**src/rtl/mult_seq_pkg.sv**
```systemverilog
// rtl/mult_seq_pkg.sv - shared types, default width and parity helper for the multiplier request sequencer
package mult_seq_pkg;

    localparam int DATA_W = 16;

    typedef enum logic [1:0] {
        IDLE,
        REQ,
        WAIT_RES,
        RSP
    } state_e;

    typedef struct packed {
        logic res_par;
        logic arg;
        logic timeout;
    } rsp_flags_t;

    // Operands are zero-extended before the call, which leaves the parity unchanged
    function automatic logic even_par(input logic [63:0] v);
        return ^v;
    endfunction

endpackage

```
**src/rtl/mult_req_sequencer_if.sv**
```systemverilog
// rtl/mult_req_sequencer_if.sv - command/response streams and multiplier req/ack bus of the sequencer
interface mult_req_sequencer_if #(
    parameter int DATA_W = mult_seq_pkg::DATA_W
);
    logic                  cmd_valid;
    logic                  cmd_ready;
    logic [DATA_W-1:0]     cmd_a;
    logic [DATA_W-1:0]     cmd_b;
    logic                  cmd_inj_a;
    logic                  cmd_inj_b;

    logic                  rsp_valid;
    logic                  rsp_ready;
    logic [2*DATA_W-1:0]   rsp_result;
    logic                  rsp_res_par_err;
    logic                  rsp_arg_err;
    logic                  rsp_timeout;

    logic                  req;
    logic [DATA_W-1:0]     arg_a;
    logic [DATA_W-1:0]     arg_b;
    logic                  arg_a_parity;
    logic                  arg_b_parity;
    logic                  ack;
    logic [2*DATA_W-1:0]   result;
    logic                  result_parity;
    logic                  result_rdy;
    logic                  arg_parity_error;

    modport master (
        input  cmd_valid, cmd_a, cmd_b, cmd_inj_a, cmd_inj_b,
        output cmd_ready,
        output rsp_valid, rsp_result, rsp_res_par_err, rsp_arg_err, rsp_timeout,
        input  rsp_ready,
        output req, arg_a, arg_b, arg_a_parity, arg_b_parity,
        input  ack, result, result_parity, result_rdy, arg_parity_error
    );

    modport slave (
        output cmd_valid, cmd_a, cmd_b, cmd_inj_a, cmd_inj_b,
        input  cmd_ready,
        input  rsp_valid, rsp_result, rsp_res_par_err, rsp_arg_err, rsp_timeout,
        output rsp_ready,
        input  req, arg_a, arg_b, arg_a_parity, arg_b_parity,
        output ack, result, result_parity, result_rdy, arg_parity_error
    );

endinterface

```
**src/rtl/mult_seq_timer.sv**
```systemverilog
// rtl/mult_seq_timer.sv - saturating wait counter that flags expiry on its last count
module mult_seq_timer #(
    parameter int TIMEOUT = 64,
    localparam int CNT_W  = $clog2(TIMEOUT)
) (
    input  logic clk,
    input  logic rst,
    input  logic clear,
    input  logic enable,
    output logic expire
);
    localparam logic [CNT_W-1:0] LAST = CNT_W'(TIMEOUT - 1);

    logic [CNT_W-1:0] cnt;

    always_ff @(posedge clk) begin
        if (rst || clear) begin
            cnt <= '0;
        end else if (enable && cnt != LAST) begin
            cnt <= cnt + 1'b1;
        end
    end

    assign expire = enable && (cnt == LAST);

endmodule

```
**src/rtl/mult_req_sequencer.sv**
```systemverilog
// rtl/mult_req_sequencer.sv - drives one multiplier transaction per command and returns product plus error flags
module mult_req_sequencer
    import mult_seq_pkg::*;
#(
    parameter int TIMEOUT = 64
) (
    input  logic                 clk,
    input  logic                 rst,
    mult_req_sequencer_if.master bus
);
    localparam rsp_flags_t TIMEOUT_FLAGS = '{res_par: 1'b0, arg: 1'b0, timeout: 1'b1};

    state_e     state;
    rsp_flags_t flags;
    rsp_flags_t event_flags;
    logic       timer_clear;
    logic       timer_enable;
    logic       expire;

    // A reported argument fault explains any bad result parity, so it masks the result error
    assign event_flags = '{
        res_par: (bus.result_parity != even_par(64'(bus.result))) && !bus.arg_parity_error,
        arg:     bus.arg_parity_error,
        timeout: 1'b0
    };

    assign timer_clear  = (state == IDLE) || (state == RSP) || (state == REQ && bus.ack);
    assign timer_enable = (state == REQ) || (state == WAIT_RES);

    mult_seq_timer #(.TIMEOUT(TIMEOUT)) u_timer (
        .clk    (clk),
        .rst    (rst),
        .clear  (timer_clear),
        .enable (timer_enable),
        .expire (expire)
    );

    assign bus.rsp_res_par_err = flags.res_par;
    assign bus.rsp_arg_err     = flags.arg;
    assign bus.rsp_timeout     = flags.timeout;

    always_ff @(posedge clk) begin
        if (rst) begin
            state            <= IDLE;
            bus.cmd_ready    <= 1'b0;
            bus.rsp_valid    <= 1'b0;
            bus.rsp_result   <= '0;
            flags            <= '0;
            bus.req          <= 1'b0;
            bus.arg_a        <= '0;
            bus.arg_b        <= '0;
            bus.arg_a_parity <= 1'b0;
            bus.arg_b_parity <= 1'b0;
        end else begin
            case (state)
                IDLE: begin
                    if (bus.cmd_ready && bus.cmd_valid) begin
                        bus.cmd_ready    <= 1'b0;
                        bus.req          <= 1'b1;
                        bus.arg_a        <= bus.cmd_a;
                        bus.arg_b        <= bus.cmd_b;
                        bus.arg_a_parity <= even_par(64'(bus.cmd_a)) ^ bus.cmd_inj_a;
                        bus.arg_b_parity <= even_par(64'(bus.cmd_b)) ^ bus.cmd_inj_b;
                        state            <= REQ;
                    end else begin
                        bus.cmd_ready <= 1'b1;
                    end
                end
                REQ: begin
                    if (bus.ack) begin
                        bus.req <= 1'b0;
                        if (bus.result_rdy) begin
                            bus.rsp_result <= bus.result;
                            flags          <= event_flags;
                            bus.rsp_valid  <= 1'b1;
                            state          <= RSP;
                        end else begin
                            state <= WAIT_RES;
                        end
                    end else if (expire) begin
                        bus.req        <= 1'b0;
                        bus.rsp_result <= '0;
                        flags          <= TIMEOUT_FLAGS;
                        bus.rsp_valid  <= 1'b1;
                        state          <= RSP;
                    end
                end
                WAIT_RES: begin
                    if (bus.result_rdy) begin
                        bus.rsp_result <= bus.result;
                        flags          <= event_flags;
                        bus.rsp_valid  <= 1'b1;
                        state          <= RSP;
                    end else if (expire) begin
                        bus.rsp_result <= '0;
                        flags          <= TIMEOUT_FLAGS;
                        bus.rsp_valid  <= 1'b1;
                        state          <= RSP;
                    end
                end
                RSP: begin
                    if (bus.rsp_ready) begin
                        bus.rsp_valid <= 1'b0;
                        bus.cmd_ready <= 1'b1;
                        state         <= IDLE;
                    end
                end
                default: state <= IDLE;
            endcase
        end
    end

endmodule

```
**src/flat_wrapper.sv**
```systemverilog
// flat-port wrapper written by rule: the top's interface ports become plain ports
module mult_req_sequencer_flat import mult_seq_pkg::*;
#(
    parameter int TIMEOUT = 64
)
  (clk, rst, bus_cmd_valid, bus_cmd_a, bus_cmd_b, bus_cmd_inj_a, bus_cmd_inj_b, bus_cmd_ready, bus_rsp_valid, bus_rsp_result, bus_rsp_res_par_err, bus_rsp_arg_err, bus_rsp_timeout, bus_rsp_ready, bus_req, bus_arg_a, bus_arg_b, bus_arg_a_parity, bus_arg_b_parity, bus_ack, bus_result, bus_result_parity, bus_result_rdy, bus_arg_parity_error);
  mult_req_sequencer_if bus_i ();
  input  logic clk;
  input  logic rst;
  input wire logic [$bits(bus_i.cmd_valid)-1:0] bus_cmd_valid;
  input wire logic [$bits(bus_i.cmd_a)-1:0] bus_cmd_a;
  input wire logic [$bits(bus_i.cmd_b)-1:0] bus_cmd_b;
  input wire logic [$bits(bus_i.cmd_inj_a)-1:0] bus_cmd_inj_a;
  input wire logic [$bits(bus_i.cmd_inj_b)-1:0] bus_cmd_inj_b;
  output wire logic [$bits(bus_i.cmd_ready)-1:0] bus_cmd_ready;
  output wire logic [$bits(bus_i.rsp_valid)-1:0] bus_rsp_valid;
  output wire logic [$bits(bus_i.rsp_result)-1:0] bus_rsp_result;
  output wire logic [$bits(bus_i.rsp_res_par_err)-1:0] bus_rsp_res_par_err;
  output wire logic [$bits(bus_i.rsp_arg_err)-1:0] bus_rsp_arg_err;
  output wire logic [$bits(bus_i.rsp_timeout)-1:0] bus_rsp_timeout;
  input wire logic [$bits(bus_i.rsp_ready)-1:0] bus_rsp_ready;
  output wire logic [$bits(bus_i.req)-1:0] bus_req;
  output wire logic [$bits(bus_i.arg_a)-1:0] bus_arg_a;
  output wire logic [$bits(bus_i.arg_b)-1:0] bus_arg_b;
  output wire logic [$bits(bus_i.arg_a_parity)-1:0] bus_arg_a_parity;
  output wire logic [$bits(bus_i.arg_b_parity)-1:0] bus_arg_b_parity;
  input wire logic [$bits(bus_i.ack)-1:0] bus_ack;
  input wire logic [$bits(bus_i.result)-1:0] bus_result;
  input wire logic [$bits(bus_i.result_parity)-1:0] bus_result_parity;
  input wire logic [$bits(bus_i.result_rdy)-1:0] bus_result_rdy;
  input wire logic [$bits(bus_i.arg_parity_error)-1:0] bus_arg_parity_error;
  assign bus_i.cmd_valid = bus_cmd_valid;
  assign bus_i.cmd_a = bus_cmd_a;
  assign bus_i.cmd_b = bus_cmd_b;
  assign bus_i.cmd_inj_a = bus_cmd_inj_a;
  assign bus_i.cmd_inj_b = bus_cmd_inj_b;
  assign bus_cmd_ready = bus_i.cmd_ready;
  assign bus_rsp_valid = bus_i.rsp_valid;
  assign bus_rsp_result = bus_i.rsp_result;
  assign bus_rsp_res_par_err = bus_i.rsp_res_par_err;
  assign bus_rsp_arg_err = bus_i.rsp_arg_err;
  assign bus_rsp_timeout = bus_i.rsp_timeout;
  assign bus_i.rsp_ready = bus_rsp_ready;
  assign bus_req = bus_i.req;
  assign bus_arg_a = bus_i.arg_a;
  assign bus_arg_b = bus_i.arg_b;
  assign bus_arg_a_parity = bus_i.arg_a_parity;
  assign bus_arg_b_parity = bus_i.arg_b_parity;
  assign bus_i.ack = bus_ack;
  assign bus_i.result = bus_result;
  assign bus_i.result_parity = bus_result_parity;
  assign bus_i.result_rdy = bus_result_rdy;
  assign bus_i.arg_parity_error = bus_arg_parity_error;
  mult_req_sequencer #(.TIMEOUT(TIMEOUT)) u_core (.clk(clk), .rst(rst), .bus(bus_i));
endmodule
```
**config.mk**
```make
export PLATFORM = asap7
export DESIGN_NAME = mult_req_sequencer_flat
export DESIGN_NICKNAME = d
export VERILOG_FILES = /design/src/rtl/mult_seq_pkg.sv /design/src/rtl/mult_req_sequencer_if.sv /design/src/rtl/mult_seq_timer.sv /design/src/rtl/mult_req_sequencer.sv /design/src/flat_wrapper.sv
export SDC_FILE = /design/constraint.sdc
export NUM_CORES = 1
export LEC_CHECK = 0
export BUFFER_PORTS_ARGS = -buffer_cell BUFx4_ASAP7_75t_R
export CORE_UTILIZATION = 30
export CORNER = WC
export DETAILED_ROUTE_END_ITERATION = 10
export GPL_TIMING_DRIVEN = 1
export SETUP_SLACK_MARGIN = 10.0
export SLEW_MARGIN = 5
export SYNTH_ARGS = -nofsm -noshare
export SYNTH_HDL_FRONTEND = slang
export SYNTH_SLANG_ARGS = --single-unit
export TNS_END_PERCENT = 50
```
**constraint.sdc**
```tcl
# times in ps, capacitances in fF
create_clock -name clk -period 495 [get_ports clk]
set_input_delay 123.75 -clock clk [delete_from_list [all_inputs] [get_ports clk]]
set_output_delay 123.75 -clock clk [all_outputs]
set_load 2 [all_outputs]
```
==> flow_summary.toml, run 1 <==
[status]
outcome = "complete, no violations"

[logic_synthesis]
synth_flop_cell = "DFFHQNx1"
ys_ff_latch = 80
synth_top_area_share_pct = 34.8
synth_area_um2 = 67.1
postSynthAreaPerCell_um2 = 0.131
synthCells = 513
yosysSeqAreaShare_pct = 34.8
ys_types = 33
synth.area.top_cells = "DFFHQNx1 (35%), NAND2x1 (9.1%), XNOR2x1 (7.6%)"
synth.net_count = 587
ys_top_cells_by_count = "DFFHQNx1 (80), INVx1 (80), NAND2x1 (70), OA21x2 (43), BUFx2 (40)"
ys_warn_count = 1
async_flop_share_pct = 0
synth.largest_area_cell = "DFFHQNx1"

[drt]
drtAntennaViolNets = 0
drcViolationCount = 0
wl_m4_um = 172
wl_mm = 1.35
wl_per_cell_um = 1.85
m2Wirelength_um = 545
vias = 4201
m3_length_um = 586
via_per_inst = 5.75
drtIter0Drc = 42
first_pass_iters = 3

[finish]
multi_input_area_um2 = 34.9
final_nets = 690
drive_above_1_share_pct = 52.7
regArea_um2 = 23.3
fillers = 1031
area_growth_pct = 23.7
diodes = 0

[timing]
finalHoldViolations = 0
min_period_ps = 454
slew_violations = 0
finalClockSkew_ps = 6.67
slew_headroom_pct = 38.4
rsz0062_at_grt = "no"
whs_ps = 77.9
fin_tns_setup_ps = 0
post-route-period-util_pct = 91.7
worst_slew_pin_slew_ps = 197
setup_viol = 0
max_freq_mhz = 2200

[worst_setup_path]
start_kind = "flop"
cp-end-kind = "flop"
crit_arrival_ps = 528
crit_path_top_delay_cell = "DFFHQNx1"
cp_cell_sequence = "INVx1 -> AND2x2 -> AO21x1 -> AND2x4 -> OR2x6 -> INVx1 -> AO221x2"
rr_worst_depth = 7
crit_buf_inv = 2
critPathTopFamily = "simple AND/OR/NAND/NOR gates"
cp-startpoint = "u_core.state[0]$_SDFFE_PP0P_"
criticalPathCategory = "reg -> reg"
cp.depth = 7
r2r-end = "u_core.bus.rsp_res_par_err$_SDFFE_PP0P_"
max_stage_delay_ps = 108
required_ps = 569
cp-endpoint = "u_core.bus.rsp_res_par_err$_SDFFE_PP0P_"
cp_common_cell = "INVx1"
reg2reg_slack_ps = 41
cp_max_fo = 33
rr_startpoint = "u_core.state[0]$_SDFFE_PP0P_"

[job]
drv_cap = 0

[power]
leakagePower_nw = 1200
cellPowerDensity_mw_per_mm2 = 5590
vdd_ir_drop_max_v = 0.00146

[clocking]
cts_sinks = 80
clkTransAtPathRegs_ps = 37
cts_max_path_buffers = 2
clock-root-buffer = "BUFx4"
worstSkewPairLatency_ps = 94
post-cts-setup-buffer-count = 0
cts_max_level = 3
tritoncts = "built"
hold_buffers = 0
numCtsBuffers = 9
cts_resized = 0

[global_routing]
grt_max_degree = 56
grt_pass1_wl_mm = 2.14
grt.m4_usage_pct = 3.31
grtUsageTotal_pct = 5.85
grtUsagem3_pct = 10.9
grt.busiest_layer = "M2"
m2_usage_pct = 13.0
grt-ovfl-total = 0
grt_pass1_vias = 4335

[floorplan]
pin_count = 146
die_y_um = 17.0
die-area_um2 = 287
die-width_um = 17.0
core_region_area_um2 = 221
rows = 55
start_util_pct = 30.3

[place]
portBuffers = 145
place_hpwl_mm = 1.05
gp_congestion = 0.531

[worst_hold_path]
min_path_type = "in -> reg"
hold_path_depth = 3
worst min path at each step:
stage,start,slack [ps],to
detailed placement,u_core.bus.rsp_valid$_SDFFE_PP0P_,102,u_core.bus.rsp_valid$_SDFFE_PP0P_
global placement,u_core.u_timer.cnt[1]$_SDFFE_PP0P_,100,u_core.u_timer.cnt[1]$_SDFFE_PP0P_
floorplan,u_core.bus.rsp_valid$_SDFFE_PP0P_,94,u_core.bus.rsp_valid$_SDFFE_PP0P_
global route,bus_rsp_ready,73,u_core.bus.rsp_valid$_SDFFE_PP0P_
finish,bus_rsp_ready,78,u_core.bus.rsp_valid$_SDFFE_PP0P_
CTS,bus_rsp_ready,75,u_core.bus.rsp_valid$_SDFFE_PP0P_
layout make-up:
class	count	share of cell area, %
clock buffer	15	2.83
tap	110	3.87
inverter	81	4.32
timing repair buffer	152	18.7
sequential	80	28.1
clock inverter	1	0.123
multi-input combinational	292	42.0
power by group:
part / leakage (nW) / switching (W) / internal [W]
Combinational: 946 / 0.0000674 / 0.0000865
Clock: 46.8 / 0.0000537 / 0.0000745
Sequential: 209 / 0.00000871 / 0.000172
registers in the layout, indices dropped and copies added, names as in the netlist:
register and flops:
u_core.bus.cmd_ready 1, u_core.bus.rsp_arg_err 1, u_core.bus.rsp_valid 1, u_core.bus.rsp_res_par_err 1, u_core.bus.rsp_result 32, u_core.bus.arg_b 16
u_core.state 2, u_core.bus.arg_a 16, u_core.u_timer.cnt 6, u_core.bus.arg_b_parity 1, u_core.bus.req 1, u_core.bus.rsp_timeout 1
u_core.bus.arg_a_parity 1
metal layers:
metal  vias to the layer above  part of all wire, %
M1                        1700                    -
M2                        2202                   40
M3                         250                   43
M4                          49                   13
M5                           0                  3.4
M6                           0                    0
M7                           -                    0
worst min-delay path, stage by stage:
cell     delay, ps
BUFx4           29
AO21x1          29
AOI21x1         13
cell families (layout without fill, tap and decap cells):
logic type,after synthesis,in the layout,share of synthesized area (%)
buf+inv,141,249,13.3
compound gates,91,91,14.7
flops,80,80,34.8
simple gates,136,136,21.0
xor+xnor,65,65,16.2
per-stage QoR:
| step | utilization (%) | area [µm²] | power [W] | std cells | worst slack [ps] |
|---|---|---|---|---|---|
| 3_3_place_gp | 36.4 | 80.5 | 0.000342 | 715 | 25.9 |
| 5_1_grt | 37.5 | 83.0 | 0.000480 | 731 | 20.2 |
| 6_report | 37.5 | 83.0 | 0.000464 | 731 | 41.2 |
| 4_1_cts | 37.5 | 83.0 | 0.000469 | 731 | 41.3 |
| 3_5_place_dp | 36.4 | 80.5 | 0.000343 | 715 | 24.6 |
| 2_1_floorplan | - | 67.1 | 0.000309 | 513 | 80.5 |
cell usage in the layout, fill, tap and decap left out, drive strengths merged:
| cell type | Yosys | final |
|---|---|---|
| OA211 | 36 | 36 |
| OR2 | 4 | 4 |
| BUF | 60 | 167 |
| AOI211 | 1 | 1 |
| AND4 | 1 | 1 |
| XOR2 | 10 | 10 |
| AND3 | 6 | 6 |
| DFFHQN | 80 | 80 |
| INV | 81 | 82 |
| AO32 | 1 | 1 |
| OAI21 | 1 | 1 |
| AO21 | 7 | 7 |
| AO221 | 1 | 1 |
| OR3 | 5 | 5 |
| OA21 | 43 | 43 |
| NOR3 | 1 | 1 |
| AOI21 | 1 | 1 |
| NOR2 | 41 | 41 |
| NAND2 | 70 | 70 |
| AND2 | 7 | 7 |
| XNOR2 | 55 | 55 |
| OR4 | 1 | 1 |
(Power assumes the default switching activity.)
==> run 2: changes to the inputs <==
- SYNTH_HIERARCHICAL: default -> 1
- SYNTH_MINIMUM_KEEP_SIZE: default -> 0
==> flow_summary.toml, run 2 <==
[finish]
final_cell_mix = "BUFx4 (154), INVx1 (92), DFFHQNx1 (80), NAND2x1 (69), OA211x2 (45)"
layout_commonest_cell = "BUFx4"
final_nets = 696
diodes = 0
area_growth_pct = 23.8
reg.largest.list = "u_core/bus.rsp_result (32), u_core/bus.arg_a (16), u_core/bus.arg_b (16)"
regMostFlops = "u_core/bus.rsp_result"
drive_above_1_share_pct = 49.4
largest_register_ff_count = 32

[logic_synthesis]
postSynthAreaPerCell_um2 = 0.127
synth_flop_cell = "DFFHQNx1"
ys_types = 35
ys_warn_count = 34
synth.area.top_cells = "DFFHQNx1 (35%), XNOR2x2 (9.5%), NAND2x1 (9.2%)"
ys_top_cells_by_count = "INVx1 (92), DFFHQNx1 (80), NAND2x1 (69), BUFx2 (59), OA211x2 (45)"
async_flop_share_pct = 0
ys_ff_latch = 80
yosysSeqAreaShare_pct = 35.4
synth_top_area_share_pct = 35.4
synth.net_count = 594
yosys.cell_count.top_type = "INVx1"
synth_area_um2 = 65.9
synth.largest_area_cell = "DFFHQNx1"
synthCells = 520

[place]
place_hpwl_mm = 1.07
pre_cts_ws_ps = 11.0
gp_congestion = 0.531
portBuffers = 145

[clocking]
clkTransAtPathRegs_ps = 38
worstSkewPairLatency_ps = 94
cts_sinks = 80
tritoncts = "built"
clock-root-buffer = "BUFx4"
cts_max_path_buffers = 2
cts_max_level = 3
cts_resized = 0
post-cts-setup-buffer-count = 0
numCtsBuffers = 9
hold_buffers = 0

[worst_setup_path]
cp_cell_sequence = "OR4x1 -> NOR3x1 -> AND2x4 -> OA21x2 -> OR2x6 -> NOR3x1 -> OR3x2"
crit_path_top_delay_cell = "DFFHQNx1"
cp-end-kind = "flop"
max_stage_delay_ps = 104
cp_max_fo = 29
criticalPathCategory = "reg -> reg"
start_kind = "flop"
crit_arrival_ps = 550
required_ps = 585
cp_common_cell = "NOR3x1"
rr_worst_depth = 7

[global_routing]
grtUsageTotal_pct = 6.11
grt_pass1_vias = 4374
grt_max_degree = 39
grt-ovfl-total = 0
grt_pass1_wl_mm = 2.20

[timing]
post-route-period-util_pct = 92.9
finalClockSkew_ps = 6.33
slew_headroom_pct = 56.2
setup_viol = 0
fin_tns_setup_ps = 0
worst_slew_pin_slew_ps = 140
finalHoldViolations = 0
min_period_ps = 460
setup_slack_ps = 35.4
slew_violations = 0
max_freq_mhz = 2180
rsz0062_at_grt = "no"

[status]
outcome = "complete, no violations"

[drt]
first_pass_iters = 4
wl_per_cell_um = 1.92
wl_mm = 1.41
drtIter0Drc = 114
drcViolationCount = 0
via_per_inst = 5.92
drtAntennaViolNets = 0
vias = 4354

[worst_hold_path]
min_path_type = "in -> reg"
hold_path_depth = 2

[floorplan]
rows = 54
core_region_area_um2 = 215
pin_count = 146
die_y_um = 16.8
die-width_um = 16.8
die-area_um2 = 283
start_util_pct = 30.6

[power]
cellPowerDensity_mw_per_mm2 = 5580
leakagePower_nw = 1140
vdd_ir_drop_max_v = 0.00143
p_total_w = 0.000455

[job]
drv_cap = 0
[run 2: cell types whose count changed after synthesis, sizes merged, moves of 3 or more]
cell,previous run,this run
AND2,7,4
AO221,1,27
BUF,60,70
INV,81,112
NOR2,41,5
OA21,43,12
OA211,36,45
[run 2: worst paths after layout]
| kind | to | from | slack [ps] |
|---|---|---|---|
| hold / removal | u_core/bus.req$_SDFFE_PP0P_ | rst | 77 |
| setup reg to reg | u_core/bus.rsp_res_par_err$_SDFFE_PP0P_ | u_core/u_timer/cnt[2]$_SDFFE_PP0P_ | 35 |
| setup / recovery | u_core/bus.rsp_res_par_err$_SDFFE_PP0P_ | u_core/u_timer/cnt[2]$_SDFFE_PP0P_ | 35 |
| hold reg to reg | u_core/u_timer/cnt[5]$_SDFFE_PP0P_ | u_core/u_timer/cnt[5]$_SDFFE_PP0P_ | 96 |
[run 2: where the power goes]
part | total (W) | switching (W) | internal (W)
clock network | 0.000114 | 0.0000534 | 0.0000607
registers | 0.000185 | 0.00000974 | 0.000175
logic | 0.000156 | 0.0000672 | 0.0000882
total | 0.000455 | 0.000130 | 0.000324
[run 2: cell families after synthesis]
logic type | Yosys count | share of synthesized area, %
simple gates | 98 | 13.8
compound gates | 97 | 18.1
buf+inv | 182 | 17.0
xor+xnor | 63 | 15.7
flops | 80 | 35.4
[run 2: stage by stage]
step / instances / hold WS [ps] / area, µm² / util, %
final: 735 / 76.7 / 81.5 / 37.9
after CTS: 735 / 71.4 / 81.5 / 37.9
after floorplan: 520 / 88.8 / 66.0 / -
after global placement: 719 / 95.1 / 79.4 / 36.9
after detailed placement: 719 / 96.1 / 79.4 / 36.9
after global routing: 735 / 68.4 / 81.5 / 37.9
[run 2: cell type report]
class	instances	area, µm²
Fill cell	982	133
Clock inverter	2	0.175
Sequential cell	80	23.3
Tap cell	108	3.15
Inverter	112	5.23
Timing Repair Buffer	161	16.2
Multi-Input combinational cell	258	31.4
Clock buffer	14	1.95
[run 2: critical path: cells and delay by family, from the launching register on]
family           cells  cell delay [ps]
AO/OA/AOI/OAI        1               38
flip-flops           1              104
AND/OR/NAND/NOR      6              303
[run 2: layer usage]
metal | GRT usage, % | up-vias | wire, µm
M1 | - | 1781 | -
M2 | 13.7 | 2273 | 595
M3 | 11.3 | 242 | 618
M4 | 2.77 | 58 | 135
M5 | 2.20 | 0 | 58
M6 | 0 | 0 | 0
M7 | 0 | - | 0
==> run 3: changes to the inputs <==
- clock period: 495 -> 560 ps (I/O delays scaled with it)
==> flow_summary.toml, run 3 (same netlist as run 2, synthesis figures left out) <==
[status]
outcome = "complete, no violations"

[clocking]
clkTransAtPathRegs_ps = 40
numCtsBuffers = 9
worstSkewPairLatency_ps = 95
hold_buffers = 0
cts_max_level = 3
tritoncts = "built"
cts_sinks = 80
cts_max_path_buffers = 2
post-cts-setup-buffer-count = 0
clock-root-buffer = "BUFx4"
cts_resized = 0

[global_routing]
grt.busiest_layer = "M2"
grt-ovfl-total = 0
grt.m4_usage_pct = 3.16
grtUsageTotal_pct = 6.13
grt_pass1_wl_mm = 2.20
grtUsagem3_pct = 11.4
grt_max_degree = 39
m2_usage_pct = 13.9
grt_pass1_vias = 4366

[worst_setup_path]
r2r-end = "u_core/bus.rsp_result[6]$_SDFFE_PP0P_"
crit_arrival_ps = 577
cp-startpoint = "u_core/state[0]$_SDFFE_PP0P_"
reg2reg_slack_ps = 59
crit_buf_inv = 2
required_ps = 636
cp_cell_sequence = "INVx5 -> AND2x4 -> OR2x2 -> AND2x2 -> OA21x2 -> OR2x6 -> AO221x1 -> INVx2"
critPathTopFamily = "simple AND/OR/NAND/NOR gates"
cp_max_fo = 29
rr_startpoint = "u_core/state[0]$_SDFFE_PP0P_"
criticalPathCategory = "reg -> reg"
cp-end-kind = "flop"
rr_worst_depth = 8
start_kind = "flop"
crit_path_top_delay_cell = "DFFHQNx1"
cp.depth = 8
max_stage_delay_ps = 141

[timing]
finalClockSkew_ps = 6.28
post-route-period-util_pct = 89.5
slew_violations = 0
slew_headroom_pct = 43.9
finalHoldViolations = 0
whs_ps = 96.5
fin_tns_setup_ps = 0
setup_viol = 0
max_freq_mhz = 1990
min_period_ps = 501
worst_slew_pin_slew_ps = 180
rsz0062_at_grt = "no"

[floorplan]
die-width_um = 16.8
core_region_area_um2 = 215
die_y_um = 16.8
pin_count = 146
start_util_pct = 30.6
die-area_um2 = 283
rows = 54

[worst_hold_path]
min_path_type = "reg -> reg"
hold_path_depth = 1
hold_start = "u_core/u_timer/cnt[3]$_SDFFE_PP0P_"
min_to = "u_core/u_timer/cnt[3]$_SDFFE_PP0P_"

[power]
cellPowerDensity_mw_per_mm2 = 5210
seq_power_share_pct = 38.7
vdd_ir_drop_max_v = 0.00158
p_comb_share_pct = 32.1
swShare_pct = 27.7
p_switching_w = 0.000117
internal-power_w = 0.000305
leakagePower_nw = 1130
clkPwrFrac_pct = 29.2

[finish]
area_growth_pct = 23.4
final_nets = 687
postLayoutCoreUtil_pct = 37.8
fin_cells = 726
drive_above_1_share_pct = 48.7
layout_commonest_cell = "BUFx4"
largest_register_ff_count = 32
reg.largest.list = "u_core/bus.rsp_result (32), u_core/bus.arg_a (16), u_core/bus.arg_b (16)"
regMostFlops = "u_core/bus.rsp_result"
final_cell_mix = "BUFx4 (154), INVx1 (92), DFFHQNx1 (80), NAND2x1 (69), OA211x2 (45)"
diodes = 0

[drt]
drtAntennaViolNets = 0
wl_per_cell_um = 1.94
vias = 4456
first_pass_iters = 4
wl_mm = 1.41
via_per_inst = 6.14
drtIter0Drc = 103
drcViolationCount = 0

[job]
drv_cap = 0

[place]
portBuffers = 145
gp_congestion = 0.522
place_hpwl_mm = 1.07
dp_cells = 710
[run 3: cell count changes in the layout (fill, tap and decap cells not counted)]
cell / delta
BUFx2: -4
INVx3: -1
INVx6: +1
BUFx6f: -1
BUFx5: -1
AND2x2: +1
BUFx3: -3
BUFx24: +2
AND2x4: -1
BUFx4f: -1
BUFx10: -1
[run 3: final cells by class]
class	instances	area, µm²
clock buffer	14	2.51
multi-input combinational	258	31.4
tap	108	3.15
inverter	112	5.23
sequential	80	23.3
fill	994	134
clock inverter	2	0.219
timing repair buffer	152	15.4
[run 3: routing by layer]
| layer | part of all wire (%) | routed length [µm] |
|---|---|---|
| M7 | 0 | 0 |
| M3 | 45 | 630 |
| M4 | 11 | 159 |
| M6 | 0 | 0 |
| M5 | 2.8 | 40 |
| M2 | 41 | 576 |
[run 3: how the worst max path moves through the flow]
stage                                         endpoint
2_1_floorplan    u_core/bus.rsp_result[0]$_SDFFE_PP0P_
3_3_place_gp   u_core/bus.rsp_res_par_err$_SDFFE_PP0P_
3_5_place_dp   u_core/bus.rsp_res_par_err$_SDFFE_PP0P_
4_1_cts          u_core/bus.rsp_result[6]$_SDFFE_PP0P_
5_1_grt        u_core/bus.rsp_res_par_err$_SDFFE_PP0P_
6_report         u_core/bus.rsp_result[6]$_SDFFE_PP0P_
[run 3: metrics by stage]
step           setup slack, ps  total power, W  cell area, µm²
6_report                  58.7        0.000423            81.3
3_3_place_gp              60.4        0.000305            78.5
5_1_grt                   45.4        0.000437            81.3
3_5_place_dp              59.6        0.000306            78.5
2_1_floorplan             53.1        0.000274            65.9
4_1_cts                   65.4        0.000427            81.3
[run 3: power groups by stage]
stage | clock network, W | registers (W) | logic, W
final | 0.000124 | 0.000164 | 0.000136
after floorplan | 0 | 0.000168 | 0.000106
after detailed placement | 0 | 0.000169 | 0.000136
after global routing | 0.000130 | 0.000165 | 0.000143
after CTS | 0.000126 | 0.000164 | 0.000137
after global placement | 0 | 0.000169 | 0.000136
